This design was run with modified .lib files in place of the original ASAP7 PDK's. Gate delays, capacitances and power were changed (see the excerpt below), so these are not the results of the original ASAP7. The PDK's .lef, .gds and wire RC files are unchanged.

File: config.mk
export PLATFORM = asap7
export DESIGN_NAME = instr_prefetch_flat
export DESIGN_NICKNAME = d
export VERILOG_FILES = /design/src/rtl/instr_prefetch_if.sv /design/src/rtl/instr_prefetch.sv /design/src/flat_wrapper.sv
export SDC_FILE = /design/constraint.sdc
export NUM_CORES = 1
export LEC_CHECK = 0
export ABC_CLOCK_PERIOD_IN_PS = 480
export BC_NLDM_LIB_FILES = /design/modified/asap7sc7p5t_AO_RVT_FF_nldm_211120.lib /design/modified/asap7sc7p5t_INVBUF_RVT_FF_nldm_220122.lib /design/modified/asap7sc7p5t_OA_RVT_FF_nldm_211120.lib /design/modified/asap7sc7p5t_SIMPLE_RVT_FF_nldm_211120.lib /design/modified/asap7sc7p5t_SEQ_RVT_FF_nldm_220123.lib
export BUFFER_PORTS_ARGS = -buffer_cell BUFx2_ASAP7_75t_R
export CAP_MARGIN = 20
export CELL_PAD_IN_SITES_DETAIL_PLACEMENT = 0
export CELL_PAD_IN_SITES_GLOBAL_PLACEMENT = 2
export CORE_UTILIZATION = 25
export CORNER = BC
export CTS_CLUSTER_SIZE = 10
export DETAILED_ROUTE_END_ITERATION = 7
export PLACE_DENSITY_LB_ADDON = 0.1
export SYNTH_ARGS = -nofsm -noshare
export SYNTH_HDL_FRONTEND = slang
export SYNTH_SLANG_ARGS = --single-unit
File: constraint.sdc
# times in ps, capacitances in fF
create_clock -name clk -period 480 [get_ports clk]
set_clock_uncertainty 15 [all_clocks]
set_input_delay 72 -clock clk [delete_from_list [all_inputs] [get_ports clk]]
set_output_delay 72 -clock clk [all_outputs]
set_load 5 [all_outputs]
File: src/rtl/instr_prefetch_if.sv
// Bundled memory-side and core-side signals of the instruction prefetch unit.
// The master modport is the prefetch unit; the slave modport is its environment.
interface instr_prefetch_if;
  logic        instr_req;
  logic [31:0] instr_addr;
  logic        instr_valid;
  logic [31:0] instr_rdata;
  logic        redirect;
  logic [31:0] redirect_pc;
  logic        out_valid;
  logic        out_ready;
  logic [31:0] out_instr;
  logic [31:0] out_pc;

  modport master (
    output instr_req, instr_addr, out_valid, out_instr, out_pc,
    input  instr_valid, instr_rdata, redirect, redirect_pc, out_ready
  );

  modport slave (
    input  instr_req, instr_addr, out_valid, out_instr, out_pc,
    output instr_valid, instr_rdata, redirect, redirect_pc, out_ready
  );
endinterface

File: src/rtl/instr_prefetch.sv
// Sequential instruction prefetcher with a first-word-fall-through FIFO and redirect flush.
// Optional performance counters are enabled with the INSTR_PREFETCH_PERF_EN macro.
module instr_prefetch_chk #(
  parameter int DEPTH = 4,
  parameter int CW    = 3
) (
  input logic          clk,
  input logic          resn,
  input logic          push_i,
  input logic [CW-1:0] count_i,
  input logic [1:0]    fetch_addr_lo_i
);
  localparam logic [CW-1:0] DEPTH_C = CW'(DEPTH);

  a_no_push_when_full: assert property (@(posedge clk) disable iff (!resn)
    !(push_i && (count_i == DEPTH_C)));

  a_fetch_addr_aligned: assert property (@(posedge clk) disable iff (!resn)
    fetch_addr_lo_i == 2'b00);
endmodule

module instr_prefetch #(
  parameter int          DEPTH    = 4,
  parameter logic [31:0] RESET_PC = 32'h0000_0000
) (
  input  logic              clk,
  input  logic              resn,
  instr_prefetch_if.master  bus
`ifdef INSTR_PREFETCH_PERF_EN
  ,
  output logic [31:0]       perf_fetches,
  output logic [31:0]       perf_discards
`endif
);
  localparam int            AW      = $clog2(DEPTH);
  localparam int            CW      = AW + 1;
  localparam logic [CW-1:0] DEPTH_C = CW'(DEPTH);

  typedef enum logic [1:0] {
    ST_IDLE    = 2'd0,
    ST_REQ     = 2'd1,
    ST_DISCARD = 2'd2
  } state_t;

  state_t        state_q, state_d;
  logic [31:0]   fetch_addr_q, fetch_addr_d;
  logic [CW-1:0] count_q, count_d;
  logic [AW-1:0] rd_ptr_q, rd_ptr_d;
  logic [AW-1:0] wr_ptr_q, wr_ptr_d;
  logic [31:0]   fifo_instr_q [DEPTH];
  logic [31:0]   fifo_pc_q    [DEPTH];

  logic          push_s;
  logic          drop_s;
  logic          pop_s;
  logic          out_valid_s;
  logic [CW-1:0] count_after_push_s;
  logic [31:0]   redirect_pc_s;

  assign redirect_pc_s      = bus.redirect_pc & 32'hFFFF_FFFC;
  assign out_valid_s        = (count_q != {CW{1'b0}});
  assign pop_s              = out_valid_s & bus.out_ready;
  assign count_after_push_s = count_q + CW'(1) - CW'(pop_s);

  assign bus.instr_req  = (state_q != ST_IDLE);
  assign bus.instr_addr = fetch_addr_q;
  assign bus.out_valid  = out_valid_s;
  assign bus.out_instr  = fifo_instr_q[rd_ptr_q];
  assign bus.out_pc     = fifo_pc_q[rd_ptr_q];

  // Fetch FSM: request issue, response acceptance and redirect handling.
  always_comb begin
    state_d      = state_q;
    fetch_addr_d = fetch_addr_q;
    push_s       = 1'b0;
    drop_s       = 1'b0;
    case (state_q)
      ST_IDLE: begin
        if (bus.redirect) begin
          fetch_addr_d = redirect_pc_s;
        end else if (count_q < DEPTH_C) begin
          state_d = ST_REQ;
        end else begin
          state_d = ST_IDLE;
        end
      end
      ST_REQ: begin
        if (bus.instr_valid) begin
          if (bus.redirect) begin
            drop_s       = 1'b1;
            fetch_addr_d = redirect_pc_s;
            state_d      = ST_REQ;
          end else begin
            push_s       = 1'b1;
            fetch_addr_d = fetch_addr_q + 32'd4;
            state_d      = (count_after_push_s < DEPTH_C) ? ST_REQ : ST_IDLE;
          end
        end else if (bus.redirect) begin
          fetch_addr_d = redirect_pc_s;
          state_d      = ST_DISCARD;
        end else begin
          state_d = ST_REQ;
        end
      end
      ST_DISCARD: begin
        if (bus.redirect) begin
          fetch_addr_d = redirect_pc_s;
        end else begin
          fetch_addr_d = fetch_addr_q;
        end
        // The stale response is consumed here; fetch_addr already points at the target.
        if (bus.instr_valid) begin
          drop_s  = 1'b1;
          state_d = ST_REQ;
        end else begin
          state_d = ST_DISCARD;
        end
      end
      default: begin
        state_d      = ST_IDLE;
        fetch_addr_d = fetch_addr_q;
      end
    endcase
  end

  // FIFO pointer and occupancy update; a redirect clears everything after any same-cycle pop.
  always_comb begin
    rd_ptr_d = rd_ptr_q;
    wr_ptr_d = wr_ptr_q;
    count_d  = count_q;
    if (bus.redirect) begin
      rd_ptr_d = {AW{1'b0}};
      wr_ptr_d = {AW{1'b0}};
      count_d  = {CW{1'b0}};
    end else begin
      if (pop_s) begin
        rd_ptr_d = rd_ptr_q + AW'(1);
      end else begin
        rd_ptr_d = rd_ptr_q;
      end
      if (push_s) begin
        wr_ptr_d = wr_ptr_q + AW'(1);
      end else begin
        wr_ptr_d = wr_ptr_q;
      end
      count_d = count_q + CW'(push_s) - CW'(pop_s);
    end
  end

  // Control state registers.
  always_ff @(posedge clk or negedge resn) begin
    if (!resn) begin
      state_q      <= ST_IDLE;
      fetch_addr_q <= RESET_PC;
      count_q      <= {CW{1'b0}};
      rd_ptr_q     <= {AW{1'b0}};
      wr_ptr_q     <= {AW{1'b0}};
    end else begin
      state_q      <= state_d;
      fetch_addr_q <= fetch_addr_d;
      count_q      <= count_d;
      rd_ptr_q     <= rd_ptr_d;
      wr_ptr_q     <= wr_ptr_d;
    end
  end

  // FIFO storage; entries reset to zero so the head reads zero out of reset.
  always_ff @(posedge clk or negedge resn) begin
    if (!resn) begin
      for (int i = 0; i < DEPTH; i++) begin
        fifo_instr_q[i] <= 32'h0000_0000;
        fifo_pc_q[i]    <= 32'h0000_0000;
      end
    end else if (push_s) begin
      fifo_instr_q[wr_ptr_q] <= bus.instr_rdata;
      fifo_pc_q[wr_ptr_q]    <= fetch_addr_q;
    end
  end

`ifdef INSTR_PREFETCH_PERF_EN
  logic [31:0]   perf_fetches_q;
  logic [31:0]   perf_discards_q;
  logic [CW-1:0] flushed_s;

  assign flushed_s     = bus.redirect ? (count_q - CW'(pop_s)) : {CW{1'b0}};
  assign perf_fetches  = perf_fetches_q;
  assign perf_discards = perf_discards_q;

  // Accepted fetches, plus dropped responses and entries lost to a flush.
  always_ff @(posedge clk or negedge resn) begin
    if (!resn) begin
      perf_fetches_q  <= 32'h0000_0000;
      perf_discards_q <= 32'h0000_0000;
    end else begin
      perf_fetches_q  <= perf_fetches_q + 32'(push_s);
      perf_discards_q <= perf_discards_q + 32'(drop_s) + 32'(flushed_s);
    end
  end
`endif

  instr_prefetch_chk #(
    .DEPTH (DEPTH),
    .CW    (CW)
  ) u_chk (
    .clk             (clk),
    .resn            (resn),
    .push_i          (push_s),
    .count_i         (count_q),
    .fetch_addr_lo_i (fetch_addr_q[1:0])
  );
endmodule

File: src/flat_wrapper.sv
// flat-port wrapper written by rule: the top's interface ports become plain ports
module instr_prefetch_flat 
#(
  parameter int          DEPTH    = 4,
  parameter logic [31:0] RESET_PC = 32'h0000_0000
)
  (clk, resn, bus_instr_req, bus_instr_addr, bus_out_valid, bus_out_instr, bus_out_pc, bus_instr_valid, bus_instr_rdata, bus_redirect, bus_redirect_pc, bus_out_ready);
  instr_prefetch_if bus_i ();
  input  logic clk;
  input  logic resn;
  output wire logic [$bits(bus_i.instr_req)-1:0] bus_instr_req;
  output wire logic [$bits(bus_i.instr_addr)-1:0] bus_instr_addr;
  output wire logic [$bits(bus_i.out_valid)-1:0] bus_out_valid;
  output wire logic [$bits(bus_i.out_instr)-1:0] bus_out_instr;
  output wire logic [$bits(bus_i.out_pc)-1:0] bus_out_pc;
  input wire logic [$bits(bus_i.instr_valid)-1:0] bus_instr_valid;
  input wire logic [$bits(bus_i.instr_rdata)-1:0] bus_instr_rdata;
  input wire logic [$bits(bus_i.redirect)-1:0] bus_redirect;
  input wire logic [$bits(bus_i.redirect_pc)-1:0] bus_redirect_pc;
  input wire logic [$bits(bus_i.out_ready)-1:0] bus_out_ready;
  assign bus_instr_req = bus_i.instr_req;
  assign bus_instr_addr = bus_i.instr_addr;
  assign bus_out_valid = bus_i.out_valid;
  assign bus_out_instr = bus_i.out_instr;
  assign bus_out_pc = bus_i.out_pc;
  assign bus_i.instr_valid = bus_instr_valid;
  assign bus_i.instr_rdata = bus_instr_rdata;
  assign bus_i.redirect = bus_redirect;
  assign bus_i.redirect_pc = bus_redirect_pc;
  assign bus_i.out_ready = bus_out_ready;
  instr_prefetch #(.DEPTH(DEPTH), .RESET_PC(RESET_PC)) u_core (.clk(clk), .resn(resn), .bus(bus_i));
endmodule
File: asap7_excerpts/config.mk
# Excerpt of asap7/config.mk
# The design's config.mk overrides what is set with ?=.
export DONT_USE_CELLS          = *x1p*_ASAP7* *xp*_ASAP7*
export DONT_USE_CELLS          += SDF* ICG*
export IO_PLACER_H             ?= M4
export IO_PLACER_V             ?= M5
export MIN_ROUTING_LAYER       ?= M2
export MIN_CLK_ROUTING_LAYER   ?= M4
export MAX_ROUTING_LAYER       ?= M7
File: asap7_excerpts/tech.lef
# Excerpt of asap7/lef/asap7_tech_1x_201209.lef
LAYER M1
  TYPE ROUTING ;
  DIRECTION VERTICAL ;
  PITCH 0.036 ;
  WIDTH 0.018 ;
END M1
LAYER M2
  TYPE ROUTING ;
  DIRECTION HORIZONTAL ;
  WIDTH 0.018 ;
  PITCH 0.045 0.036 ;
END M2
LAYER M3
  TYPE ROUTING ;
  DIRECTION VERTICAL ;
  PITCH 0.036 ;
  WIDTH 0.018 ;
END M3
LAYER M4
  TYPE ROUTING ;
  DIRECTION HORIZONTAL ;
  PITCH 0.048 ;
  WIDTH 0.024 ;
END M4
LAYER M5
  TYPE ROUTING ;
  DIRECTION VERTICAL ;
  PITCH 0.048 ;
  WIDTH 0.024 ;
END M5
LAYER M6
  TYPE ROUTING ;
  DIRECTION HORIZONTAL ;
  PITCH 0.064 ;
  WIDTH 0.032 ;
END M6
LAYER M7
  TYPE ROUTING ;
  DIRECTION VERTICAL ;
  PITCH 0.064 ;
  WIDTH 0.032 ;
  TYPE ROUTING ;
  DIRECTION VERTICAL ;
END M7
# Excerpt of asap7/lef/asap7sc7p5t_28_R_1x_220121a.lef
SITE asap7sc7p5t
  CLASS CORE ;
  SIZE 0.054 BY 0.270 ;
END asap7sc7p5t
File: asap7_excerpts/setRC.tcl
# Excerpt of asap7/setRC.tcl
# kohm/um and fF/um, for estimates until the routed wires are extracted.
set_layer_rc -layer M2 -resistance 4.62311E-02 -capacitance 1.84542E-01
set_layer_rc -layer M3 -resistance 3.63251E-02 -capacitance 1.53955E-01
set_layer_rc -layer M4 -resistance 2.03083E-02 -capacitance 1.89434E-01
set_layer_rc -layer M5 -resistance 1.93005E-02 -capacitance 1.71593E-01
set_layer_rc -layer M6 -resistance 1.18619E-02 -capacitance 1.76146E-01
set_layer_rc -layer M7 -resistance 1.25311E-02 -capacitance 1.47030E-01
set_wire_rc -signal -resistance 3.23151E-02 -capacitance 1.73323E-01
set_wire_rc -clock -resistance 5.13971E-02 -capacitance 1.44549E-01
File: asap7_excerpts/modified/cells.lib
/* modified .lib (not the original values) */
/* Excerpt of the modified library that the flow read. Cells: for some kinds of gate, the type with
   the most instances after synthesis of the first run. It also covers part of the worst setup path
   after synthesis of the first run. Some of that path's arcs have their delay table, with only the
   index points near the path's slews and loads. Of an arc's conditions, only those that set its
   delay on the path are kept. Further tables are examples, with their first few index points only.
   All files have the units and conditions of the first. Other cells, attributes and tables are
   omitted. */
/* /design/modified/asap7sc7p5t_AO_RVT_FF_nldm_211120.lib (modified) */
library (asap7sc7p5t_AO_RVT_FF_nldm_211120) {
  delay_model : table_lookup;
  capacitive_load_unit (1,ff);
  leakage_power_unit : "1pW";
  time_unit : "1ps";
  voltage_unit : "1V";
  nom_voltage : 0.77;
  lu_table_template (delay_template_7x7_x1) {
    variable_1 : input_net_transition;
    variable_2 : total_output_net_capacitance;
  }
  power_lut_template (power_template_7x7_x1) {
    variable_1 : input_transition_time;
    variable_2 : total_output_net_capacitance;
  }
  cell (AO21x1_ASAP7_75t_R) {
    area : 0.08748;
    leakage_power () {
      value : 91.8569;
    }
    pin (Y) {
      direction : output;
      function : "(A1 * A2) + (B)";
      timing () {
        related_pin : "A1";
        timing_sense : positive_unate;
        timing_type : combinational;
        cell_rise (delay_template_7x7_x1) {
          index_1 ("5, 10, 20");
          index_2 ("0.72, 1.44");
          values ( \
            "9.47523, 11.2232", \
            "10.1499, 11.9007", \
            "11.2669, 13.0498" \
          );
        }
      }
      internal_power () {
        related_pin : "B";
        when : "(!A1 * !A2)";
        rise_power (power_template_7x7_x1) {
          index_1 ("5, 10");
          index_2 ("0.72, 1.44");
          values ( \
            "0.105879, 0.11086", \
            "0.100795, 0.104893" \
          );
        }
      }
    }
    pin (A1) {
      direction : input;
      capacitance : 0.465006;
    }
    pin (A2) {
      direction : input;
      capacitance : 0.47563;
    }
    pin (B) {
      direction : input;
      capacitance : 0.475847;
    }
  }
}
/* /design/modified/asap7sc7p5t_INVBUF_RVT_FF_nldm_220122.lib (modified) */
library (asap7sc7p5t_INVBUF_RVT_FF_nldm_211120) {
  lu_table_template (delay_template_7x7_x1) {
    variable_1 : input_net_transition;
    variable_2 : total_output_net_capacitance;
  }
  cell (BUFx2_ASAP7_75t_R) {
    area : 0.0729;
    leakage_power () {
      value : 194.832;
    }
    pin (Y) {
      direction : output;
      function : "A";
      timing () {
        related_pin : "A";
        timing_sense : positive_unate;
        timing_type : combinational;
        cell_rise (delay_template_7x7_x1) {
          index_1 ("10, 20, 40");
          index_2 ("2.88, 5.76, 11.52");
          values ( \
            "10.0091, 12.4713, 17.1265", \
            "11.6401, 14.096, 18.7505", \
            "13.9104, 16.3744, 21.0733" \
          );
        }
      }
    }
    pin (A) {
      direction : input;
      capacitance : 0.588583;
    }
  }
  cell (INVx1_ASAP7_75t_R) {
    area : 0.04374;
    leakage_power () {
      value : 45.6627;
    }
    pin (Y) {
      direction : output;
      function : "!A";
      timing () {
        related_pin : "A";
        timing_sense : negative_unate;
        timing_type : combinational;
        cell_rise (delay_template_7x7_x1) {
          index_1 ("5, 10");
          index_2 ("2.88, 5.76");
          values ( \
            "10.5011, 17.7588", \
            "12.0847, 19.3803" \
          );
        }
      }
    }
    pin (A) {
      direction : input;
      capacitance : 0.567484;
    }
  }
}
/* /design/modified/asap7sc7p5t_OA_RVT_FF_nldm_211120.lib (modified) */
library (asap7sc7p5t_OA_RVT_FF_nldm_211120) {
  lu_table_template (delay_template_7x7_x1) {
    variable_1 : input_net_transition;
    variable_2 : total_output_net_capacitance;
  }
  cell (OA21x2_ASAP7_75t_R) {
    area : 0.10206;
    leakage_power () {
      value : 200.084;
    }
    pin (Y) {
      direction : output;
      function : "(A1 * B) + (A2 * B)";
      timing () {
        related_pin : "A1";
        timing_sense : positive_unate;
        timing_type : combinational;
        cell_rise (delay_template_7x7_x1) {
          index_1 ("5, 10");
          index_2 ("1.44, 2.88");
          values ( \
            "9.46806, 11", \
            "10.3528, 11.885" \
          );
        }
      }
    }
    pin (A1) {
      direction : input;
      capacitance : 0.593623;
    }
    pin (A2) {
      direction : input;
      capacitance : 0.62255;
    }
    pin (B) {
      direction : input;
      capacitance : 0.610868;
    }
  }
}
/* /design/modified/asap7sc7p5t_SIMPLE_RVT_FF_nldm_211120.lib (modified) */
library (asap7sc7p5t_SIMPLE_RVT_FF_nldm_250407) {
  lu_table_template (delay_template_7x7) {
    variable_1 : input_net_transition;
    variable_2 : total_output_net_capacitance;
  }
  power_lut_template (power_template_7x7) {
    variable_1 : input_transition_time;
    variable_2 : total_output_net_capacitance;
  }
  cell (AND2x2_ASAP7_75t_R) {
    area : 0.08748;
    cell_leakage_power : 150.793;
    leakage_power () {
      value : 150.793;
    }
    pin (Y) {
      direction : output;
      function : "(A * B)";
      timing () {
        related_pin : "B";
        timing_sense : positive_unate;
        timing_type : combinational;
        cell_rise (delay_template_7x7) {
          index_1 ("5, 10");
          index_2 ("1.44, 2.88, 5.76");
          values ( \
            "13.0973, 15.3576, 19.2439", \
            "14.4067, 16.6571, 20.5555" \
          );
        }
      }
    }
    pin (A) {
      direction : input;
      capacitance : 0.390214;
    }
    pin (B) {
      direction : input;
      capacitance : 0.398138;
    }
  }
  cell (FAx1_ASAP7_75t_R) {
    area : 0.20412;
    cell_leakage_power : 210.874;
    leakage_power () {
      value : 210.874;
    }
    pin (CON) {
      direction : output;
      function : "(!A * !B) + (!A * !CI) + (!B * !CI)";
      timing () {
        related_pin : "CI";
        timing_sense : negative_unate;
        timing_type : combinational;
        when : "(A * !B)";
        cell_fall (delay_template_7x7) {
          index_1 ("5, 10, 20");
          index_2 ("0.72, 1.44");
          values ( \
            "6.70341, 8.55793", \
            "7.58755, 9.45652", \
            "9.36057, 11.2886" \
          );
        }
      }
    }
    pin (SN) {
      direction : output;
      function : "(A * B * !CI) + (A * !B * CI) + (!A * B * CI) + (!A * !B * !CI)";
    }
    pin (A) {
      direction : input;
      capacitance : 1.71636;
    }
    pin (B) {
      direction : input;
      capacitance : 1.88326;
    }
    pin (CI) {
      direction : input;
      capacitance : 1.38708;
    }
  }
  cell (NAND2x1_ASAP7_75t_R) {
    area : 0.08748;
    cell_leakage_power : 80.3251;
    leakage_power () {
      value : 80.3251;
    }
    pin (Y) {
      direction : output;
      function : "(!A) + (!B)";
      timing () {
        related_pin : "A";
        timing_sense : negative_unate;
        timing_type : combinational;
        cell_rise (delay_template_7x7) {
          index_1 ("5, 10, 20");
          index_2 ("0.72, 1.44");
          values ( \
            "7.91004, 9.95234", \
            "9.58186, 11.6364", \
            "12.5402, 14.9847" \
          );
        }
      }
      internal_power () {
        related_pin : "B";
        rise_power (power_template_7x7) {
          index_1 ("5, 10, 20");
          index_2 ("0.72, 1.44");
          values ( \
            "0.253812, 0.277499", \
            "0.231492, 0.252042", \
            "0.223601, 0.235895" \
          );
        }
      }
    }
    pin (A) {
      direction : input;
      capacitance : 0.960292;
    }
    pin (B) {
      direction : input;
      capacitance : 0.961689;
    }
  }
  cell (NOR2x1_ASAP7_75t_R) {
    area : 0.08748;
    cell_leakage_power : 104.131;
    leakage_power () {
      value : 104.131;
    }
    pin (Y) {
      direction : output;
      function : "(!A * !B)";
      timing () {
        related_pin : "A";
        timing_sense : negative_unate;
        timing_type : combinational;
        cell_rise (delay_template_7x7) {
          index_1 ("5, 10, 20");
          index_2 ("0.72, 1.44");
          values ( \
            "7.00172, 8.95111", \
            "8.25938, 10.271", \
            "9.87965, 12.278" \
          );
        }
      }
    }
    pin (A) {
      direction : input;
      capacitance : 1.03497;
    }
    pin (B) {
      direction : input;
      capacitance : 1.04898;
    }
  }
  cell (OR3x1_ASAP7_75t_R) {
    area : 0.08748;
    cell_leakage_power : 131.052;
    leakage_power () {
      value : 131.052;
    }
    pin (Y) {
      direction : output;
      function : "(A) + (B) + (C)";
      timing () {
        related_pin : "A";
        timing_sense : positive_unate;
        timing_type : combinational;
        cell_rise (delay_template_7x7) {
          index_1 ("5, 10, 20");
          index_2 ("0.72, 1.44, 2.88");
          values ( \
            "8.18813, 9.8942, 13.092", \
            "9.3416, 11.0498, 14.2537", \
            "10.9172, 12.65, 15.8977" \
          );
        }
      }
    }
    pin (A) {
      direction : input;
      capacitance : 0.45105;
    }
    pin (B) {
      direction : input;
      capacitance : 0.423099;
    }
    pin (C) {
      direction : input;
      capacitance : 0.445925;
    }
  }
  cell (TIEHIx1_ASAP7_75t_R) {
    area : 0.04374;
    cell_leakage_power : 1.85942;
    leakage_power () {
      value : 1.85942;
    }
    pin (H) {
      direction : output;
      function : "1";
    }
  }
  cell (XNOR2x2_ASAP7_75t_R) {
    area : 0.16038;
    cell_leakage_power : 231.548;
    leakage_power () {
      value : 231.548;
    }
    pin (Y) {
      direction : output;
      function : "(A * B) + (!A * !B)";
      timing () {
        related_pin : "A";
        timing_sense : non_unate;
        timing_type : combinational;
        cell_rise (delay_template_7x7) {
          index_1 ("10, 20");
          index_2 ("1.44, 2.88");
          values ( \
            "15.9802, 17.6394", \
            "17.4564, 19.1134" \
          );
        }
      }
      timing () {
        related_pin : "B";
        timing_sense : non_unate;
        timing_type : combinational;
        cell_rise (delay_template_7x7) {
          index_1 ("5, 10");
          index_2 ("1.44, 2.88");
          values ( \
            "14.8047, 16.4641", \
            "15.876, 17.5303" \
          );
        }
      }
    }
    pin (A) {
      direction : input;
      capacitance : 0.735923;
    }
    pin (B) {
      direction : input;
      capacitance : 0.689751;
    }
  }
}
/* /design/modified/asap7sc7p5t_SEQ_RVT_FF_nldm_220123.lib (modified) */
library (asap7sc7p5t_SEQ_RVT_FF_nldm_220123) {
  lu_table_template (delay_template_7x7) {
    variable_1 : input_net_transition;
    variable_2 : total_output_net_capacitance;
  }
  power_lut_template (passive_power_template_7x1) {
    variable_1 : input_transition_time;
  }
  cell (DFFASRHQNx1_ASAP7_75t_R) {
    area : 0.37908;
    leakage_power () {
      value : 238.339;
    }
    pin (QN) {
      direction : output;
      function : "IQN";
      timing () {
        related_pin : "CLK";
        timing_sense : non_unate;
        timing_type : rising_edge;
        cell_rise (delay_template_7x7) {
          index_1 ("5, 10, 20");
          index_2 ("0.72, 1.44, 2.88");
          values ( \
            "33.2495, 36.4282, 41.6749", \
            "34.6131, 37.8009, 43.0501", \
            "37.0501, 40.2383, 45.487" \
          );
        }
      }
    }
    pin (CLK) {
      direction : input;
      capacitance : 0.513215;
      internal_power () {
        when : "(!D * !RESETN * !SETN * !QN)";
        rise_power (passive_power_template_7x1) {
          index_1 ("5, 10");
          values ( \
            "0.3345, 0.32966" \
          );
        }
      }
    }
    pin (D) {
      direction : input;
      capacitance : 0.635898;
    }
    pin (RESETN) {
      direction : input;
      capacitance : 0.818967;
    }
    pin (SETN) {
      direction : input;
      capacitance : 1.18775;
    }
    ff (IQN,IQNN) {
      clear : "!SETN";
      clocked_on : "CLK";
      next_state : "!D";
      preset : "!RESETN";
    }
  }
}
# results with the modified .lib
The excerpt's cells in the synthesized netlist of the first run
{"lib_cell": "DFFASRHQNx1", "count": 297, "total_area_um2": 112.587}
{"lib_cell": "AO21x1", "count": 285, "total_area_um2": 24.932}
{"lib_cell": "NAND2x1", "count": 202, "total_area_um2": 17.671}
{"lib_cell": "INVx1", "count": 177, "total_area_um2": 7.742}
{"lib_cell": "OA21x2", "count": 138, "total_area_um2": 14.084}
{"lib_cell": "NOR2x1", "count": 136, "total_area_um2": 11.897}
{"lib_cell": "BUFx2", "count": 123, "total_area_um2": 8.967}
{"lib_cell": "AND2x2", "count": 80, "total_area_um2": 6.998}
{"lib_cell": "OR3x1", "count": 27, "total_area_um2": 2.362}
{"lib_cell": "XNOR2x2", "count": 9, "total_area_um2": 1.443}
{"lib_cell": "FAx1", "count": 1, "total_area_um2": 0.204}
{"lib_cell": "TIEHIx1", "count": 1, "total_area_um2": 0.044}
{"lib_cell": "other types (21)", "count": 177, "total_area_um2": 20.018}
{"lib_cell": "all cells", "count": 1653, "total_area_um2": 228.950}

Slew, load and delay along the worst setup path after synthesis of the first run
No wires, ideal clock.
{"block": "synth_launch", "kind": "input -> register", "input_arrival_ps": 72.0}
{"lib_cell": "INVx1", "pins": "A to Y", "edges": "fall to rise", "in_slew_ps": 0.0, "fanout": 6, "load_cap_fF": 2.95, "arc_delay_ps": 9.1, "t_out_ps": 81.1}
{"lib_cell": "AND4x1", "pins": "B to Y", "edges": "rise to rise", "in_slew_ps": 17.8, "fanout": 6, "load_cap_fF": 2.76, "arc_delay_ps": 27.1, "t_out_ps": 108.2}
{"lib_cell": "BUFx2", "pins": "A to Y", "edges": "rise to rise", "in_slew_ps": 20.6, "fanout": 10, "load_cap_fF": 3.92, "arc_delay_ps": 12.6, "t_out_ps": 120.8}
{"lib_cell": "AND2x2", "pins": "A to Y", "edges": "rise to rise", "in_slew_ps": 9.0, "fanout": 1, "load_cap_fF": 1.39, "arc_delay_ps": 13.8, "t_out_ps": 134.6}
{"lib_cell": "FAx1", "pins": "CI to CON", "edges": "rise to fall", "in_slew_ps": 7.4, "fanout": 1, "load_cap_fF": 0.74, "arc_delay_ps": 7.2, "t_out_ps": 141.8}
{"lib_cell": "XNOR2x2", "pins": "A to Y", "edges": "fall to rise", "in_slew_ps": 13.1, "fanout": 1, "load_cap_fF": 0.69, "arc_delay_ps": 15.6, "t_out_ps": 157.3}
{"lib_cell": "XNOR2x2", "pins": "B to Y", "edges": "rise to rise", "in_slew_ps": 5.3, "fanout": 1, "load_cap_fF": 0.40, "arc_delay_ps": 13.7, "t_out_ps": 171.0}
{"lib_cell": "AND2x2", "pins": "B to Y", "edges": "rise to rise", "in_slew_ps": 4.5, "fanout": 1, "load_cap_fF": 0.64, "arc_delay_ps": 11.7, "t_out_ps": 182.7}
{"block": "synth_capture", "arrival_time_ps": 182.7, "required_ps": 451.9, "slack_ps": 269.2}

# results with the modified .lib
==> results.txt, run 1 <==
- Outcome: complete, no violations
- Synth top area cells: DFFASRHQNx1 49%, AO21x1 11%, NAND2x1 7.7%, OA21x2 6.2%, NOR2x1 5.2%
- Clk pin slew, worst setup/hold paths: 5 ps
* Max-cap viol count: 0
* Share of total power in the clock network: 0.218
* Wire length per cell after detailed routing: 2.669 um
- Number of hold violations in the final report: 0
- The first global-routing pass estimated 9031 um of wire.
- Sequential share of the synthesized area: 0.4918
* Count of cell types in the netlist: 33
- Summing over every cut layer, the via total after detailed routing is 16,010.
- The number of clock buffers added by TritonCTS is 35.
- Rows: around 110
- The worst register-to-register path begins at u_core.state_q[0].
* Final worst path period need: 315.8 ps
* Vias in the first global route: ~15,000
- Seq cells post-synth: a little under 300
- Die extent in x: about 32 um
- Average via count per standard cell: 6.909
- In this run the deepest clock path goes through 3 buffers.
* Final Cycle Share: 0.6580
- Filler cell count in the final layout: 4,342
- The final layout contains between 2,000 and 2,500 nets.
- Transition time at the pin with the least slew margin: ~210 ps
- For this run, design rule violations remaining after detail routing come to 0.
- In this run the vertical extent of the chip is around 32 um.
* Fraction of registers with async set or reset after synthesis: 1.000
- Sequential standard cell area: 112.6 um2
- GR Util All Layers: 0.07036
- Mapped Avg Cell Area: approximately 0.14 um2
- Timing would allow up to roughly 3200 MHz.
- Switching part of the total: 0.3850
* Clock Latency Late Sink: between 40 and 50 ps
* Element type at the critical path end: output port
* Maximum vdd ir drop: about 0.004 V
- Area growth from synthesis to final layout: 16.07%
- Final sum of negative setup slack: 0 ps
- around 170 I/O pins were placed.
- The critical path is of the flip-flop to output port type.
* Cell count after synthesis: around 1,700
- Worst Setup Start Kind: flip-flop
- Of all nets on the critical path, the largest fanout is 110.
* Internal Dissipation: around 0.0026 W
* Area used by multi-input combinational logic: around 99 um2
- The max-slew violation count came to 0.
- Clock tree synthesis found a total of 297 sinks.
- For this run, the detailed router's first-pass iteration total came to 4.
- CTS tree: done
* Reg2Reg Depth: 6
* Areal power density over the cells: around 16,000 nW/um2
* Full die area: 1041 um2
- The core region is 904.7 um2.
* Aggregate global routing overflow: 0
* Setup violators final: 0
- Hold repair after CTS inserted 0 buffers.
- Buffers added to address setup during post-CTS repair amount to 0.
- In this run the static leakage power is slightly above 200 nW.
- Worst slew margin relative to its limit: 0.3587
- Entering global routing, the biggest net connects about 110 pins.
- Data arrival time of the critical path: 229 ps
- Summed over all nets, the half-perimeter wirelength after detailed placement is ~3800 um.
* Share of power burned in registers: 0.366
- Diodes inserted: 0
- Setup repair after global routing left no endpoint under its margin.
* Buffer cell driving the clock tree root: BUFx8
- RR Endpoint: u_core.fifo_instr_q[1]
* Data required time at the worst endpoint: 393 ps
- The H-tree generated during clock tree synthesis spans 2 levels.
- Largest area contributor in the synthesized netlist: DFFASRHQNx1
- Post-synth top flop: DFFASRHQNx1
* Number of warnings printed during yosys synthesis: 1
* Hold crit path type: primary input to async pin
- The initial utilization of the core area, before any placement, comes to 0.2531.
- Initial DRC Count: approximately 350
- After detailed placement, the total cell area comes to about 250 um2.
* Routability congestion estimate from global placement: 0.5292
- Synthesized cell area: about 230 um2
* Area share of the largest cell type after synthesis: 0.4918
* Share of layout cells above drive strength 1: 0.2608
- After detailed routing, the total wire length is 6186 um.
- The count of buffers added on input and output ports is between 150 and 200.
- Net load switching power: 0.001625 W
- Post-route design area: ~270 um2
* Comb pwr share: 0.416
* Register-to-register path setup slack: around 200 ps
- Count of antenna-violating nets left after detailed routing: 0
- Leaving out fill and tap cells, the most frequent cells in the layout are 297 x DFFASRHQNx1, 297 x TIEHIx1, 285 x AO21x1.
* Number of gates resized after cts: 0
[through the flow]
stage	hold slack, ps	total power, W	std cells	util	setup slack, ps
6_report	19.85	0.004221	2318	0.2937	164.2
5_1_grt	18.47	0.004408	2318	0.2937	130.2
4_1_cts	17.20	0.004269	2318	0.2937	176.2
3_5_place_dp	23.12	0.003328	2280	0.2813	158.1
3_3_place_gp	23.27	0.003324	2280	0.2813	159.4
2_1_floorplan	22.18	0.002954	1949	-	269.2
[cells in the mapped netlist (11+ instances only)]
library cell,count
NOR2x1,136
AND3x1,18
OR4x1,17
OA21x2,138
DFFASRHQNx1,297
OR5x1,11
AO21x1,285
INVx1,177
OA211x2,69
AND2x2,80
BUFx2,123
OR3x1,27
NAND2x1,202
[cell type report]
cell class	count	area share
clock buffers	37	0.04192
clock inverters	1	0.0002743
inverters	177	0.02919
multi-input cells	1049	0.3730
flip-flops and latches	297	0.4237
well taps	278	0.03051
tie cells	297	0.04889
repair buffers	182	0.05256
[cells by family (layout without fill, tap and decap cells)]
kind of cell,after synthesis,after routing,synth area share
other cells,1,297,0.0001910
simple gates,513,513,0.2006
buf+inv,306,397,0.07553
fa+ha+maj,1,1,0.0008915
compound gates,526,526,0.2247
xor+xnor,9,9,0.006305
flops,297,297,0.4918
[metal layers]
layer | track usage | wire length, um | vias to the layer above
M7 | 0 | 0 | -
M4 | 0.01869 | 390 | 156
M2 | 0.1726 | 2736 | 9340
M1 | - | - | 5899
M6 | 0 | 0 | 0
M5 | 0.01742 | 217 | 2
M3 | 0.1361 | 2842 | 617
[worst max-delay path, stage by stage (launching register included)]
cell and delay [ps]:
DFFASRHQNx1 42, BUFx6f 15, NAND2x1 34, OA211x2 14
AO21x1 9, BUFx2 12
[power by group through the flow]
stage | Combinational (W) | Sequential [W] | Clock, W
CTS | 0.00178 | 0.00155 | 0.000940
global placement | 0.00177 | 0.00156 | 0
floorplan | 0.00143 | 0.00152 | 0
finish | 0.00176 | 0.00155 | 0.000918
detailed placement | 0.00177 | 0.00155 | 0
global route | 0.00187 | 0.00157 | 0.000972
[state kept, by name, summed over array words and instances, names as in the netlist]
signal and cells:
u_core.rd_ptr_q 2, u_core.count_q 3, u_core.fifo_instr_q 128, u_core.fifo_pc_q 128, u_core.state_q 2, u_core.wr_ptr_q 2, u_core.bus.instr_addr 32
[worst max-delay path by stage]
stage	start	end	slack, ps	cells past startpoint
after floorplan	bus_redirect	u_core.count_q[2]	269	8
after global placement	bus_redirect	u_core.fifo_instr_q[5]	159	7
after detailed placement	bus_redirect	u_core.fifo_instr_q[7]	158	7
after CTS	u_core.rd_ptr_q[0]	bus_out_pc[7]	176	6
after global routing	u_core.rd_ptr_q[0]	bus_out_instr[8]	130	5
final	u_core.rd_ptr_q[0]	bus_out_instr[11]	164	5
(Power assumes the default switching activity.)
==> run 2: changes to the inputs <==
Settings changed: ABC_CLOCK_PERIOD_IN_PS 480 to 300.
Clock period 480 ps to 300 ps, I/O delays scaled along.
# results with the modified .lib
==> run 2 against run 1 <==
Hold slack got worse by 15 ps. Sequential power up 59%. Critical path depth rose by 1. Via count up 2.0%. Register-to-register slack got worse by 120 ps. First-iteration DRC count decreased by 18%. Non-clock buffer count is 68 higher. Clock power increased by 60%. Combinational power is 61% higher. Power grew 60%. Flip-flop and latch count did not move. Sequential share of layout area decreased by 0.90 points. Largest power group unchanged.
==> results.txt, run 2 (same netlist as run 1, synthesis figures left out) <==
- Clock latency on the worst-skew pair, taken at its later pin, is approximately 42 ps.
* CTS tree: done
* Total via count in the routed design: 16,330
- Final #Nets: ~2,200
- The first global-routing pass estimated around 9000 um of wire.
* Leakage power total: about 220 nW
* Largest net degree at the start of global routing: 83
- For this design the ratio of total power to cell area is about 25,000 nW/um2.
- Max Fclk: around 3700 MHz
- Number of max-slew violations in the final report: 0
* Area growth from synthesis to final layout: 18.59%
- Number of gates resized after cts: 0
- After filler insertion, the fill cell instance count of the layout stands at around 4,400.
- Number of detailed-routing iterations run before antenna repair: 3
- Clock tree synthesis found a total of roughly 300 sinks.
- STA classifies the critical path endpoint as an output port.
- Buffers placed on the I/O ports in this run total between 150 and 200.
* Setup violators final: 0
- Headroom to the max-slew limit came out at 0.5396.
- RSZ-0062 raised after global routing: no
- Full die area: around 1000 um2
- Post-layout power: slightly below 0.007 W
- Clk pin slew, worst setup/hold paths: approximately 5.4 ps
* Final sum of negative setup slack: 0 ps
- Aggregate global routing overflow: 0
* Count of antenna-violating nets left after detailed routing: 0
- Detailed Route WL: between 6000 and 7000 um
* Initial DRC Count: between 200 and 300
- Hold crit path type: primary input to flip-flop
* Outcome: complete, no violations
- The wire-length estimate of the detail-placed layout is roughly 3900 um.
- In this run the clock root is driven by a BUFx8.
- Diodes inserted: 0
* Average via count per standard cell: around 7
- CTS built an H-tree with a depth of 2.
* Vias in the first global route: between 10,000 and 15,000
- Final hold slack: a little under 5 ps
- Share of layout cells above drive strength 1: 0.2846
- Top library cells by usage in the layout, fill and taps aside: 297 x DFFASRHQNx1, 297 x TIEHIx1, 285 x AO21x1
* I/O pin cnt: roughly 170
* Number of hold violations in the final report: 0
* Core Area: slightly above 900 um2
- Maximum clock insertion buffer count: 3
* Cell Count Post-Placement: 2,300
* Crit Path Class: flip-flop to output port
* Start of the worst register-to-register path: u_core.state_q[0]
- Once layout is complete, the cells apart from fillers number 2,386.
- Data arrival time of the critical path: 208 ps
- Startpoint of the tightest hold check path: bus_redirect_pc[2]
* Rows: 111
- Worst-path fanout max: about 70
* Die extent in x: between 30 and 40 um
* Final worst path period need: 267.9 ps
- In this run the worst setup path begins at u_core.rd_ptr_q[0].
- Max-cap viol count: 0
* Height of the die: 32.26 um
- At the end of routability-driven placement, the weighted congestion stood at 0.5314.
- After detailed routing, the average wire length per cell comes to about 2.6 um.
- Of the available clock period, the critical path in the final layout requires 0.8930.
- Remaining routing DRC violations: 0
- Initial Utilization: 0.2531
- Data on the critical path is required at its endpoint by about 240 ps.
- For the pin with the worst max-slew slack, the measured transition is around 150 ps.
- The worst setup path is launched from a flip-flop.
- Maximum vdd ir drop: 0.005040 V
* GR Util All Layers: 0.07169
* TritonCTS Buffers: 35
-- run 2: changes by cell type in the layout (fill, tap and decap cells not counted) --
cell,before,now
BUFx6f,7,16
BUFx3,11,22
BUFx2,163,211
-- run 2: worst paths after layout --
path | cells past startpoint | slack [ps] | end
max | 6 | 32 | bus_out_instr[5]
min | 4 | 5 | u_core.bus.instr_addr[2]
max reg2reg | 6 | 72 | u_core.fifo_instr_q[30]
min reg2reg | 2 | 23 | u_core.fifo_pc_q[123]
max in group asynchronous | 4 | 190 | u_core.fifo_instr_q[71]
min in group asynchronous | 3 | 6 | u_core.fifo_instr_q[113]
-- run 2: routing by layer --
layer  global-route usage  wire (um)  share of wire
M2                 0.1771       2816           0.45
M5                0.01584        180          0.029
M6                      0          0              0
M3                 0.1414       2935           0.47
M7                      0          0              0
M4                0.01596        366          0.058
-- run 2: cell type report --
class	count	area (um2)	area share
multi-input cells	1049	99.11	0.3651
inverters	177	7.757	0.02857
clock inverters	1	0.07290	0.0002685
clock buffers	37	11.14	0.04103
tie cells	297	12.99	0.04785
well taps	278	8.106	0.02986
repair buffers	250	19.74	0.07271
flip-flops and latches	297	112.6	0.4147
-- run 2: where the power goes --
part | total (W) | internal (W) | switching [W] | leakage, nW
Combinational | 0.00283 | 0.00122 | 0.00161 | 151
Clock | 0.00147 | 0.000822 | 0.000646 | 25.2
Sequential | 0.00247 | 0.00212 | 0.000353 | 43.3
-- run 2: timing repair --
item,in CTS,in global routing
hold buffers,48,0
endpoints found under the hold margin,91,0
endpoints found under the setup margin,0,0
setup buffers,0,0
-- run 2: metrics by stage --
stage / worst slack [ps] / utilization / area (um2)
final: 32.11 / 0.3001 / 271.5
after global placement: 71.30 / 0.2839 / 256.8
after floorplan: 95.94 / - / 241.9
after detailed placement: 71.88 / 0.2839 / 256.8
after global routing: 30.19 / 0.3001 / 271.5
after CTS: 45.75 / 0.3001 / 271.5
-- run 2: worst max-delay path: stages, from the launching register on --
cell         delay [ps]
DFFASRHQNx1          42
BUFx6f               13
BUFx6f               15
NAND2x1              24
OA211x2              13
AO21x1               10
BUFx2                12
==> run 3: changes to the inputs <==
Settings changed: ABC_CLOCK_PERIOD_IN_PS 300 to 220, CTS_CLUSTER_DIAMETER from default to 50.
Clock period 300 ps to 220 ps, I/O delays scaled along.
# results with the modified .lib
==> run 3 against run 2 <==
The run now ends with setup timing unresolved. Cell area grew 6.7%. Via count up 4.1%. Critical path depth did not move. Flip-flop and latch count stayed put.
==> results.txt, run 3 (same netlist as run 1, synthesis figures left out) <==
- The top cell types in the final layout, fill and taps aside, are 322 x BUFx2, 297 x DFFASRHQNx1, 297 x TIEHIx1.
* Clk pin slew, worst setup/hold paths: between 5 and 6 ps
- After the last flow step, the layout net total stands at around 2,400.
* Die extent in x: around 32 um
- At the pin with the least slew margin, the transition time is just under 100 ps.
- TritonCTS created 35 clock buffers.
* Areal power density over the cells: approximately 33,000 nW/um2
- In the final layout, the share of cells above drive strength 1 is 0.3542.
- Total via count in the routed design: between 15,000 and 20,000
- Placed cell areas: 260.9 um2
- For this configuration, the core starts out at a cell density of 0.2531.
- Among all stages on the critical path, the largest delay is contributed by DFFASRHQNx1.
* Count of antenna-violating nets left after detailed routing: 0
* Remaining routing DRC violations: 0
- In the routed layout, each cell is associated on average with a via count of between 6 and 7.
- Buffer cell driving the clock tree root: BUFx8
* Sequential standard cell area: between 100 and 150 um2
* Critical path buffers and inverters: 3
- Measured along the y axis, the die boundary spans approximately 32 um.
* Vias in the first global route: between 15,000 and 20,000
* Total length of routed M3 wires: about 3000 um
- Data required time at the worst endpoint: roughly 170 ps
* Initial DRC Count: between 200 and 300
- Largest net degree at the start of global routing: 67
- Number of detailed-routing iterations run before antenna repair: 4
* Setup violators final: 1
- The startpoint identified for the worst register-to-register timing path is u_core.state_q[0].
* Max-cap viol count: 0
* Most frequent standard cell in the layout excluding fill and tap cells: BUFx2
- Summed over all nets, wire length on M4 after detailed routing comes to 388 um.
- Worst Setup Start Kind: flip-flop
- RR Endpoint: u_core.fifo_instr_q[123]
* Max Fclk: ~4500 MHz
* Reg2Reg Depth: 6
* Post-route design area: roughly 290 um2
* Detailed Route WL: around 6500 um
- Number of hold violations in the final report: 0
- Count of clock tree sinks: about 300
* Final worst path period need: between 200 and 250 ps
* RSZ-0062 raised after global routing: yes
- Walking the worst path, the cells encountered are BUFx6f, BUFx12f, NAND2x1, OA211x2, AO21x1, BUFx2.
* Final core utilization: 0.3201
- Final Cycle Share: 1.002
- I/O pin cnt: 167
- Rows: 111
* Register-to-register path setup slack: 16 ps
* CTS tree: done
* Core Area: between 900 and 1000 um2
- The floorplan step defined a die boundary enclosing 1041 um2.
- Headroom to the max-slew limit came out at 0.6989.
- Area growth from synthesis to final layout: 26.49%
- For this design the static power due to leakage is 256.3 nW.
- In this design, the stage delay of the slowest critical-path cell is approximately 39 ps.
- Number of max-slew violations in the final report: 0
- In the final routing, the length of wire on M2 measures roughly 2800 um.
- Wire length of the first global-routing pass: about 9500 um
* Filler cell count in the final layout: approximately 4,400
* Diodes inserted: 0
- In this run the tool buffered the top-level ports with between 150 and 200 buffer cells.
* Crit Path Class: flip-flop to output port
- The clock tree synthesis step divided the H-tree into 2 levels.
- Outcome: finished, violations left
* Clock Latency Late Sink: 41 ps
* Critical path's top delay family: flip-flops
* Wire length per cell after detailed routing: approximately 2.5 um
* Data arrival time of the critical path: between 150 and 200 ps
- Detailed placement ended at an HPWL of about 4000 um.
* Worst Slack Setup Final: -0.4366 ps
- Count of placed standard cells in the final layout, fillers left out: around 2,600
* Worst-path fanout max: between 40 and 50
* Cell Count Post-Placement: 2,344
- Summed over all layers, the global routing overflow is 0.
- Maximum clock insertion buffer count: 3
- Across every metal layer, demand over resource in global routing totals 0.07296.
- Failing checks: setup timing
- Maximum vdd ir drop: 0.008385 V
- Element type at the critical path end: output port
* Hold crit path type: primary input to async pin
- Routability congestion estimate from global placement: 0.5371
* Area used by multi-input combinational logic: between 100 and 150 um2
run 3: cell type report:
type                            instances  area share
Tap cell                              278     0.02799
Multi-Input combinational cell       1049      0.3475
Sequential cell                       297      0.3888
Tie cell                              297     0.04486
Timing Repair Buffer                  437      0.1253
Clock buffer                           37     0.03847
Inverter                              177     0.02689
Clock inverter                          1   0.0002517
run 3: worst min-delay path, cell delays in order:
cell and delay [ps]:
BUFx2 6, BUFx2 6, BUFx4 11, BUFx2 18
run 3: what timing repair did:
action | 4_1_cts | 5_1_grt
pin swaps | 0 | 23
endpoints found under the setup margin | 42 | 40
hold buffers | 178 | 0
setup buffers | 3 | 6
hold endpoints to repair | 198 | 0
resized for setup | 13 | 66
cloned | 0 | 4
run 3: report_power, final:
part	internal, W	total, W	switching (W)
combinational	0.00195	0.00432	0.00237
sequential	0.00289	0.00335	0.000462
clock	0.00112	0.00200	0.000878
run 3: metrics by stage:
| stage | hold WS [ps] | power [W] | setup WS [ps] | setup TNS (ps) |
|---|---|---|---|---|
| after floorplan | 2.787 | 0.006444 | 15.94 | 0 |
| after global placement | 20.71 | 0.007327 | 21.57 | 0 |
| after detailed placement | 21.10 | 0.007332 | 21.67 | 0 |
| after CTS | 0.5207 | 0.009562 | -0.4010 | -0.6729 |
| after global routing | 0.9880 | 0.01009 | -2.919 | -22.07 |
| final | 3.543 | 0.009672 | -0.4366 | -0.4366 |
run 3: worst max path at each step:
stage | cells after the start | startpoint | to | slack (ps)
final | 6 | u_core.rd_ptr_q[0] | bus_out_instr[20] | -0.4
after CTS | 6 | u_core.rd_ptr_q[0] | bus_out_instr[8] | -0.4
after detailed placement | 6 | u_core.state_q[0] | u_core.fifo_instr_q[123] | 22
after floorplan | 8 | u_core.count_q[1] | u_core.count_q[2] | 16
after global routing | 7 | u_core.rd_ptr_q[0] | bus_out_pc[4] | -3
after global placement | 6 | u_core.state_q[0] | u_core.fifo_instr_q[124] | 22
run 3: per-layer routing:
layer,GRT usage,share of wire
M7,0,0
M6,0,0
M5,0.01477,0.025
M4,0.01700,0.060
M3,0.1468,0.47
M2,0.1773,0.44
